$ cat src/rtl/rect_issue_pacer.sv
// rect_issue_pacer: range-checks rectangle requests, queues them in a FIFO and issues one per 4-cycle slot.
// Define PACER_STATS_EN to add saturating accept/reject/bubble counters.
module rect_issue_pacer #(
    parameter int FIFO_DEPTH     = 8,
    parameter int ISSUE_PHASE    = 0,
    parameter int RESULT_LATENCY = 32,
    parameter int DIM_MIN        = 4,
    parameter int DIM_MAX        = 16
) (
    input  logic                          clk_i,
    input  logic                          rst_i,
    input  logic                          req_valid_i,
    output logic                          req_ready_o,
    input  logic [4:0]                    req_width_i,
    input  logic [4:0]                    req_height_i,
    output logic [4:0]                    width_o,
    output logic [4:0]                    height_o,
    output logic                          issue_o,
    output logic [1:0]                    slot_o,
    output logic                          res_valid_o,
    output logic                          reject_o,
    output logic [$clog2(FIFO_DEPTH):0]   fifo_count_o
`ifdef PACER_STATS_EN
    ,
    output logic [15:0]                   accept_cnt_o,
    output logic [15:0]                   reject_cnt_o,
    output logic [15:0]                   bubble_cnt_o
`endif
);

    localparam int AW = $clog2(FIFO_DEPTH);
    localparam int CW = AW + 1;
    localparam logic [CW-1:0] DEPTH_C   = CW'(FIFO_DEPTH);
    localparam logic [4:0]    DIM_MIN_C = 5'(DIM_MIN);
    localparam logic [4:0]    DIM_MAX_C = 5'(DIM_MAX);
    localparam logic [1:0]    PHASE_C   = 2'(ISSUE_PHASE);

    typedef struct packed {
        logic [4:0] w;
        logic [4:0] h;
    } rect_t;

    rect_t                     mem_q [FIFO_DEPTH];
    logic [AW-1:0]             wptr_q, wptr_d;
    logic [AW-1:0]             rptr_q, rptr_d;
    logic [CW-1:0]             count_q, count_d;
    logic                      ready_q, ready_d;
    logic [1:0]                slot_q, slot_d;
    rect_t                     out_q, out_d;
    logic                      issue_q, issue_d;
    logic                      reject_q, reject_d;
    // RESULT_LATENCY must be >= 2; tap [RESULT_LATENCY-1] lags issue_q by exactly RESULT_LATENCY cycles.
    logic [RESULT_LATENCY-1:0] res_sr_q, res_sr_d;

    logic hs;
    logic legal;
    logic push;
    logic pop;
    logic issue_slot;

    always_comb begin
        // NOTE: every signal written here gets a default first, so no path leaves it unassigned (no latch).
        hs         = req_valid_i & ready_q;
        legal      = (req_width_i  >= DIM_MIN_C) && (req_width_i  <= DIM_MAX_C) &&
                     (req_height_i >= DIM_MIN_C) && (req_height_i <= DIM_MAX_C);
        push       = hs & legal;
        issue_slot = (slot_q == PHASE_C);
        pop        = issue_slot && (count_q != '0);

        wptr_d   = push ? wptr_q + AW'(1) : wptr_q;
        rptr_d   = pop  ? rptr_q + AW'(1) : rptr_q;
        count_d  = count_q;
        if (push && !pop) begin
            count_d = count_q + CW'(1);
        end else if (!push && pop) begin
            count_d = count_q - CW'(1);
        end
        // Ready tracks next-cycle occupancy only, so a full FIFO cannot accept in the cycle it pops.
        ready_d  = (count_d < DEPTH_C);
        slot_d   = slot_q + 2'd1;

        out_d    = out_q;
        issue_d  = 1'b0;
        if (issue_slot) begin
            issue_d = pop;
            out_d   = pop ? mem_q[rptr_q] : '0;
        end

        reject_d = hs & ~legal;
        res_sr_d = {res_sr_q[RESULT_LATENCY-2:0], issue_q};
    end

    always_ff @(posedge clk_i) begin
        // NOTE: state registers use non-blocking assignments so every flop samples pre-edge values.
        if (!rst_i) begin
            wptr_q   <= '0;
            rptr_q   <= '0;
            count_q  <= '0;
            ready_q  <= 1'b0;
            slot_q   <= 2'd0;
            out_q    <= '0;
            issue_q  <= 1'b0;
            reject_q <= 1'b0;
            res_sr_q <= '0;
        end else begin
            wptr_q   <= wptr_d;
            rptr_q   <= rptr_d;
            count_q  <= count_d;
            ready_q  <= ready_d;
            slot_q   <= slot_d;
            out_q    <= out_d;
            issue_q  <= issue_d;
            reject_q <= reject_d;
            res_sr_q <= res_sr_d;
        end
    end

    // NOTE: FIFO storage is deliberately not reset; the pointers and count alone define validity.
    always_ff @(posedge clk_i) begin
        if (push) begin
            mem_q[wptr_q] <= {req_width_i, req_height_i};
        end
    end

`ifdef PACER_STATS_EN
    logic [15:0] accept_cnt_q, reject_cnt_q, bubble_cnt_q;

    always_ff @(posedge clk_i) begin
        if (!rst_i) begin
            accept_cnt_q <= '0;
            reject_cnt_q <= '0;
            bubble_cnt_q <= '0;
        end else begin
            if (push && accept_cnt_q != 16'hFFFF) begin
                accept_cnt_q <= accept_cnt_q + 16'd1;
            end
            if (reject_d && reject_cnt_q != 16'hFFFF) begin
                reject_cnt_q <= reject_cnt_q + 16'd1;
            end
            if (issue_slot && !pop && bubble_cnt_q != 16'hFFFF) begin
                bubble_cnt_q <= bubble_cnt_q + 16'd1;
            end
        end
    end

    assign accept_cnt_o = accept_cnt_q;
    assign reject_cnt_o = reject_cnt_q;
    assign bubble_cnt_o = bubble_cnt_q;
`endif

    assign req_ready_o  = ready_q;
    assign width_o      = out_q.w;
    assign height_o     = out_q.h;
    assign issue_o      = issue_q;
    assign slot_o       = slot_q;
    assign res_valid_o  = res_sr_q[RESULT_LATENCY-1];
    assign reject_o     = reject_q;
    assign fifo_count_o = count_q;

endmodule

$ cat config.mk
export PLATFORM = asap7
export DESIGN_NAME = rect_issue_pacer
export DESIGN_NICKNAME = d
export VERILOG_FILES = /design/src/rtl/rect_issue_pacer.sv
export SDC_FILE = /design/constraint.sdc
export NUM_CORES = 1
export LEC_CHECK = 0
export ABC_AREA = 1
export BUFFER_PORTS_ARGS = -buffer_cell BUFx2_ASAP7_75t_R
export CELL_PAD_IN_SITES_DETAIL_PLACEMENT = 1
export CELL_PAD_IN_SITES_GLOBAL_PLACEMENT = 2
export CORE_ASPECT_RATIO = 0.75
export CORE_MARGIN = 2
export CORE_UTILIZATION = 38
export CORNER = TC
export DETAILED_ROUTE_END_ITERATION = 10
export PLACE_DENSITY_LB_ADDON = 0.12
export SYNTH_ARGS = -nofsm -noshare
export SYNTH_HDL_FRONTEND = slang
export SYNTH_SLANG_ARGS = --single-unit
$ cat constraint.sdc
# times in ps, capacitances in fF
create_clock -name clk_i -period 248 [get_ports clk_i]
set_input_delay 0 -clock clk_i [delete_from_list [all_inputs] [get_ports clk_i]]
set_output_delay 0 -clock clk_i [all_outputs]
set_load 5 [all_outputs]
==> results of run 1 <==
[worst min-delay path, stage by stage]
cell and delay, ps:
BUFx2 15, BUFx2 22, INVx1 28, OR3x1 26, NAND2x2 8
[metal layers]
layer / global-route usage, % / vias to the layer above / wire length, µm
M2: 17.0 / 3775 / 1040
M1: - / 2564 / -
M7: 0 / - / 0
M6: 0 / 0 / 0
M5: 0.991 / 0 / 23
M4: 2.50 / 32 / 152
M3: 13.2 / 242 / 1060
[power groups by stage]
stage	logic (mW)	registers, mW	clock network [mW]
4_1_cts	0.597	0.797	0.662
3_3_place_gp	0.585	0.819	0
5_1_grt	0.635	0.798	0.686
6_report	0.605	0.796	0.655
2_1_floorplan	0.475	0.816	0
3_5_place_dp	0.588	0.820	0
[timing repair]
item,in CTS,in global routing
hold buffers,24,1
pin swaps,1,4
gates cloned,0,0
setup buffers,0,5
hold endpoints to repair,93,1
endpoints found under the setup margin,10,51
resized for setup,2,4
[layout by cell type (no fill, tap or decap)]
cell,n
BUFx6f,17
NAND3x2,1
INVx4,3
AO21x2,37
NOR2x2,8
XOR2x2,3
AND3x1,17
NOR3x2,1
NAND2x2,84
AND2x4,1
AND2x2,6
OA21x2,2
CKINVDCx5p33,3
AOI21x1,25
BUFx2,57
INVx2,3
NAND2x1,23
INVx5,4
OR4x1,39
OR3x1,52
NOR2x1,44
AO21x1,105
BUFx10,19
OAI22x1,10
INVx1,42
BUFx4,1
OR4x2,1
BUFx3,36
NAND3x1,4
NOR3x1,6
INVx3,5
INVx6,2
OAI21x1,5
DFFHQNx1,140
[area by class of cell]
class,instances,share of cell area (%)
Inverter,49,2.08
Clock buffer,19,3.35
Multi-Input combinational cell,474,45.1
Clock inverter,13,1.68
Sequential cell,140,36.2
Tap cell,102,2.64
Timing Repair Buffer,111,8.86
[kinds of logic (layout without fill, tap and decap cells)]
kind of cell	after synthesis	after routing	synth area share, %
simple gates	287	287	32.4
flops	140	140	41.5
buf+inv	105	192	7.20
xor+xnor	3	3	0.489
compound gates	184	184	18.4
[metrics by stage]
step                      utilization (%)  hold WS (ps)  area, µm²  TNS, ps
final                                44.2          1.43        113   -0.535
after detailed placement             41.0          44.0        104    -19.2
after floorplan                         -          22.0       98.8    -22.3
after CTS                            43.9        0.0704        112        0
after global routing                 44.2         0.413        113    -23.2
after global placement               41.0          43.0        104    -1.10
[final timing paths]
check                       start           to  cells past startpoint
setup / recovery  fifo_count_o[1]    flip-flop                      7
hold / removal     req_width_i[1]  mem_q[7][6]                      5
setup reg to reg  fifo_count_o[1]    flip-flop                      7
hold reg to reg       res_sr_q[6]  res_sr_q[7]                      1
[flip-flops by register name (all words and copies together) (netlist names), named ones only]
| name | flops |
|---|---|
| mem_q | 80 |
| reject_o | 1 |
| res_sr_q | 32 |
| fifo_count_o | 4 |
| slot_o | 2 |
| rptr_q | 3 |
| width_o | 5 |
| wptr_q | 3 |
| height_o | 5 |
| req_ready_o | 1 |
| issue_o | 1 |
==> results by stage, run 1 <==
Status:
- The run finished, with violations left.
- The checks that failed: negative setup slack.

Die:
- In this run the core area contains 51 standard-cell rows.
- The vertical die dimension is 17.9 µm.
- The number of placed I/O pins is 33.
- The region available for standard cell placement spans 255 µm².
- The area enclosed by the die boundary is 405 µm².
- The die span in x is 22.6 µm.
- The initial utilization of the core area, before any placement, comes to 38.6%.

Worst hold path:
- The worst hold path class is in2reg.

Drt:
- The total DRC errors in the routed layout is 0.
- The routed wirelength normalized by instance count is 2.50 µm.
- The pre-antenna-repair detailed-routing pass consisted of 4 iterations.
- Dividing the detail-routed via count by the number of cells gives 7.28.
- The violation count after the first detailed-route iteration is 141.
- The total wire length after detailed routing is 2.27 mm.
- The final route contains 6613 vias.
- The post-detailed-route count of antenna-violating nets is 0.

Timing:
- The count of final setup violators is 2.
- The final number of max-transition violations is 0.
- Clock skew on the completed layout was measured at 6.89 ps.
- In the post-route analysis, the smallest setup slack over all paths is -0.411 ps.
- The final clock period utilization by the worst path is 100%.
- Headroom to the max-slew limit came out at 75.2%.
- At the pin with the least slew margin, the transition time is 79.3 ps.
- Based on the critical path, the design can be clocked at up to 4.03 GHz.
- Subtracting the final worst setup slack from the clock period gives 248 ps.
- Setup repair after global routing could not meet its margin everywhere.
- The final hold violation count is 0.

Cells and area:
- The footprint of the multi-input gates is 50.9 µm².
- The post-layout net count is 806.
- Across the whole layout, storage elements account for 40.8 µm².
- Of the cells placed in the final design, the portion with a size suffix greater than 1 is 36.5%.
- From synthesis to final layout, the design area changed by 14.5%.
- After filler insertion, the fill cell instance count of the layout stands at 1516.
- The antenna diode count is 0.
- For this run, the number of standard cells in the final layout without fillers is 908.

Synthesis:
- The number of different library cells in the post-synthesis netlist is 28.
- After synthesis, the share of flip-flops with an asynchronous set or reset is 0%.
- Sorting the synthesized cells by how often they occur yields 140 x DFFHQNx1, 106 x AO21x1, 84 x NAND2x2.
- The number of nets in the synthesized netlist is 732.
- The largest total area in the synthesized netlist belongs to DFFHQNx1.
- After synthesis the cells add up to 98.4 µm².
- The synthesis-stage register bit count is 140.
- The yosys synthesis warning count is 1.
- The share of the Yosys chip area taken by registers is 41.5%.
- The gate count of the mapped netlist is 719.
- Ranked by total cell area, the synthesized netlist is headed by DFFHQNx1 41%, NAND2x2 12%, AO21x1 9.4%.
- In the synthesized netlist the dominant register cell turns out to be DFFHQNx1.
- The share of the synthesized area in the top cell type is 41.5%.
- The most numerous cell in the Yosys netlist is DFFHQNx1.
- The average size of a mapped cell is 0.137 µm².

Power:
- The fraction of power consumed by combinational cells is 29.4%.
- Net switching is 32.1% of the power.
- The static leakage is 109 nW.
- The post-layout total power is 2.06 mW.
- The clock network power share is 31.8%.
- Internal power comes to 1.40 mW.
- In this run the power spent charging and discharging nets is 0.661 mW.
- The largest vdd supply drop is 5020 µV.
- The ratio of total power to cell area is 18300 nW/µm².
- The proportion of power drawn by flip-flops and latches is 38.7%.

Global route:
- The aggregate global routing overflow is 0.
- The first-pass GRT wire length is 3.51 mm.
- Global routing used 6.91% of the available tracks.
- Entering global routing, the biggest net connects 41 pins.
- The number of global-route vias before repair was 6363.

Job:
- The tool flagged a number of max-cap violations equal to 0.

Critical path:
- By instance count, the cell type seen most on the critical path is NAND2x1.
- The data arrival time of the critical path is 318 ps.
- The element type at the critical path start is a flip-flop.
- The delay of the slowest cell on the worst path is 56 ps.
- The setup slack on the worst flop-to-flop path is -0.4 ps.
- The number of buffers and inverters on the critical path is 1.
- The master of the slowest instance on the critical path is DFFHQNx1.
- The critical path goes through NAND2x1, NOR2x2, AO21x2, BUFx6f, OR3x1, NAND2x1, AND3x1.
- On the critical path the largest part of the delay comes from simple AND/OR/NAND/NOR gates.
- The required time at the worst-slack endpoint is 318 ps.
- In this run the worst path has a maximum fanout of 6.
- STA classifies the critical path endpoint as a flip-flop.
- The kind of critical path is reg2reg.

Clocking:
- The level count of the clock H-tree is 4.
- Counting along the longest clock path gives a buffer depth of 2.
- The number of clock buffers inserted by TritonCTS is 17.
- The clock tree from TritonCTS is built.
- Clock-pin slew was measured on the worst setup and hold paths at 17 ps.
- The insertion delay to the later sink of the worst-skew pair is 86 ps.
- The clock root buffer master is BUFx4.
- Counting every sink on the clock net gives 140.

Place:
- In this run the tool buffered the top-level ports with 32 buffer cells.
- The worst setup slack after placement is -4.09 ps.
- At the end of routability-driven placement, the weighted congestion stood at 0.530.
- Detailed placement ended at an HPWL of 1.42 mm.
- The count of placed standard cells including taps is 846.
(Power assumes the default switching activity.)
==> run 2: changes to the inputs <==
- HOLD_SLACK_MARGIN: default -> 6.0
==> results by stage, run 2 (synthesis gave the netlist of run 1 again) <==
Clocking:
- The clock tree from TritonCTS is built (unchanged).
- The clock net sink count was 140 (unchanged).
- The insertion delay to the later sink of the worst-skew pair is 86 ps (about the same).
- The number of buffers on the longest clock path is 2 (unchanged).
- The clock slew seen by the registers of the worst setup and hold paths is 16 ps (was 17 ps).
- The level count of the clock H-tree came to 4 (unchanged).
- The number of clock buffers inserted by TritonCTS came to 17 (unchanged).
- The clock root buffer master is BUFx4 (unchanged).

Die:
- The die span in x is 22.6 µm (unchanged).
- The effective utilization at floorplan is 38.6% (unchanged).
- The row count is 51 (unchanged).
- The number of placed I/O pins is 33 (unchanged).
- The area enclosed by the die boundary was 405 µm² (unchanged).
- The placeable core region is 255 µm² (unchanged).
- The vertical die dimension is 17.9 µm (unchanged).

Drt:
- The via count is 6636 (was 6613).
- The post-detailed-route count of antenna-violating nets is 0 (unchanged).
- The M3 wire length is 1.06 mm (about the same).
- The routed wirelength normalized by instance count is 2.50 µm (about the same).
- The routed length on M4 was 169 µm (was 152 µm).
- The total wire length after detailed routing came to 2.28 mm (was 2.27 mm).
- The total DRC errors in the routed layout came to 0 (unchanged).
- The violation count after the first detailed-route iteration is 147 (was 141).
- The wire length on M2 is 1.02 mm (was 1.04 mm).
- The via density per instance is 7.28 (about the same).
- The number of optimization iterations in the first detailed-route pass was 4 (unchanged).

Critical path:
- The element type at the critical path start is a flip-flop (unchanged).
- The kind of critical path is reg2reg (unchanged).
- The data arrival time of the critical path was 318 ps (about the same).
- The largest fanout on the critical path is 6 (unchanged).
- The most repeated library cell on the critical path is NAND2x1 (unchanged).
- The kind of capture point of the worst setup path is a flip-flop (unchanged).
- Chain of cells forming the critical path: NAND2x1, NOR2x2, AO21x2, BUFx6f, OR3x1, NAND2x1, AND3x1 (unchanged).
- The master of the slowest instance on the critical path is DFFHQNx1 (unchanged).
- The required time at the worst-slack endpoint is 318 ps (about the same).
- The delay of the slowest cell on the worst path is 56 ps (about the same).

Timing:
- The post-layout worst setup margin is -0.168 ps (was -0.411 ps).
- The setup clock skew after layout came to 7.03 ps (was 6.89 ps).
- The worst slew margin relative to its limit came to 75.8% (was 75.2%).
- The time the final worst path needs with I/O delays and setup is 248 ps (about the same).
- The final number of max-transition violations is 0 (unchanged).
- The transition at the pin with the smallest max-transition slack came to 77.3 ps (was 79.3 ps).
- The count of final setup violators is 1 (was 2).
- The fmax came to 4.03 GHz (about the same).
- The final hold violation count came to 0 (unchanged).
- The final clock period utilization by the worst path came to 100% (about the same).
- Unrepaired setup endpoints after global routing: yes (unchanged).

Global route:
- The first-pass GRT wire length is 3.52 mm (was 3.51 mm).
- The aggregate global routing overflow was 0 (unchanged).
- The number of global-route vias before repair is 6370 (was 6363).
- The overall global routing resource usage is 6.94% (was 6.91%).
- The pin count of the biggest net entering global routing is 41 (unchanged).

Status:
- Result of the run: finished with violations (unchanged).
- Violations in the final reports: negative setup slack (unchanged).

Cells and area:
- Most frequent cells in the layout: 140 x DFFHQNx1, 105 x AO21x1, 84 x NAND2x2 (unchanged).
- The most frequent standard cell in the layout excluding fill and tap cells is DFFHQNx1 (unchanged).
- The share of cells above drive strength 1 is 36.8% (was 36.5%).
- The antenna diode count was 0 (unchanged).
- The post-layout net count is 810 (was 806).
- The count of non-filler cells in the finished layout is 912 (was 908).
- Largest registers: mem_q x80, res_sr_q x32 (unchanged).
- The number of flip-flops in the largest register came to 80 (unchanged).
- The post-synthesis to final-layout area growth is 14.8% (was 14.5%).
- The largest register by flop count is mem_q (unchanged).
- The number of filler cells placed in the layout is 1525 (was 1516).
- The final core area utilization is 44.3% (was 44.2%).

Power:
- The post-layout total power is 2.06 mW (about the same).
- The static leakage is 109 nW (about the same).
- The ratio of total power to cell area came to 18200 nW/µm² (was 18300 nW/µm²).
- The largest vdd supply drop came to 5020 µV (about the same).

Place:
- The final weighted congestion of routability-driven global placement was 0.530 (unchanged).
- The detailed placement HPWL is 1.42 mm (unchanged).
- The count of placed standard cells including taps is 846 (unchanged).
- The number of input and output port buffers inserted came to 32 (unchanged).

Worst hold path:
- The worst hold path class is in2reg (unchanged).

Job:
- The number of max-cap violations was 0 (unchanged).
-- run 2: changes by cell type in the layout (fill, tap and decap cells not counted) --
cell	change
BUFx2	+4
-- run 2: metrics by stage --
step / instance area (µm²) / hold slack (ps) / worst slack (ps) / setup TNS [ps]
after CTS: 112 / 9.33 / 1.13 / 0
after floorplan: 98.8 / 22.0 / -9.92 / -22.3
after detailed placement: 104 / 44.0 / -4.09 / -19.2
after global placement: 104 / 43.0 / -0.918 / -1.10
final: 113 / 13.7 / -0.168 / -0.168
after global routing: 113 / 9.50 / -6.16 / -19.4
-- run 2: final timing paths --
check,slack (ps),to,cells after the start,start
max,-0.2,flip-flop,7,fifo_count_o[1]
min,14,mem_q[3][9],7,req_width_i[4]
max reg2reg,-0.2,flip-flop,7,fifo_count_o[1]
min reg2reg,43,res_sr_q[7],1,res_sr_q[6]
-- run 2: area by class of cell --
cell class                 instances  area, µm²  share of cell area (%)
tap                              102       2.97                    2.63
clock inverter                    13       1.90                    1.68
inverter                          49       2.35                    2.08
sequential                       140       40.8                    36.1
multi-input combinational        474       50.9                    45.0
clock buffer                      19       3.78                    3.34
timing repair buffer             115       10.3                    9.10
-- run 2: where the power goes --
group	switching [mW]	leakage (nW)	internal, mW
Clock	0.310	7.20	0.345
Sequential	0.0360	30.4	0.761
Combinational	0.315	71.2	0.291
-- run 2: worst max-delay path: cells and delay by family (launching register included) --
kind	cells	cell delay, ps
AND/OR/NAND/NOR	5	118
flip-flops	1	56
AO/OA/AOI/OAI	1	32
buffers and inverters	1	25
-- run 2: metal layers --
metal / share of wire, % / vias to the layer above / GRT usage, %
M4: 7.4 / 32 / 2.52
M5: 1.0 / 0 / 0.991
M1: - / 2572 / -
M3: 47 / 255 / 13.2
M7: 0 / - / 0
M6: 0 / 0 / 0
M2: 45 / 3777 / 17.0
-- run 2: timing repair --
action,in CTS,in global routing
hold endpoints to repair,102,0
hold buffers,29,0
setup buffers,0,5
endpoints found under the setup margin,10,36
pin swaps,1,4
gates resized for setup,2,4
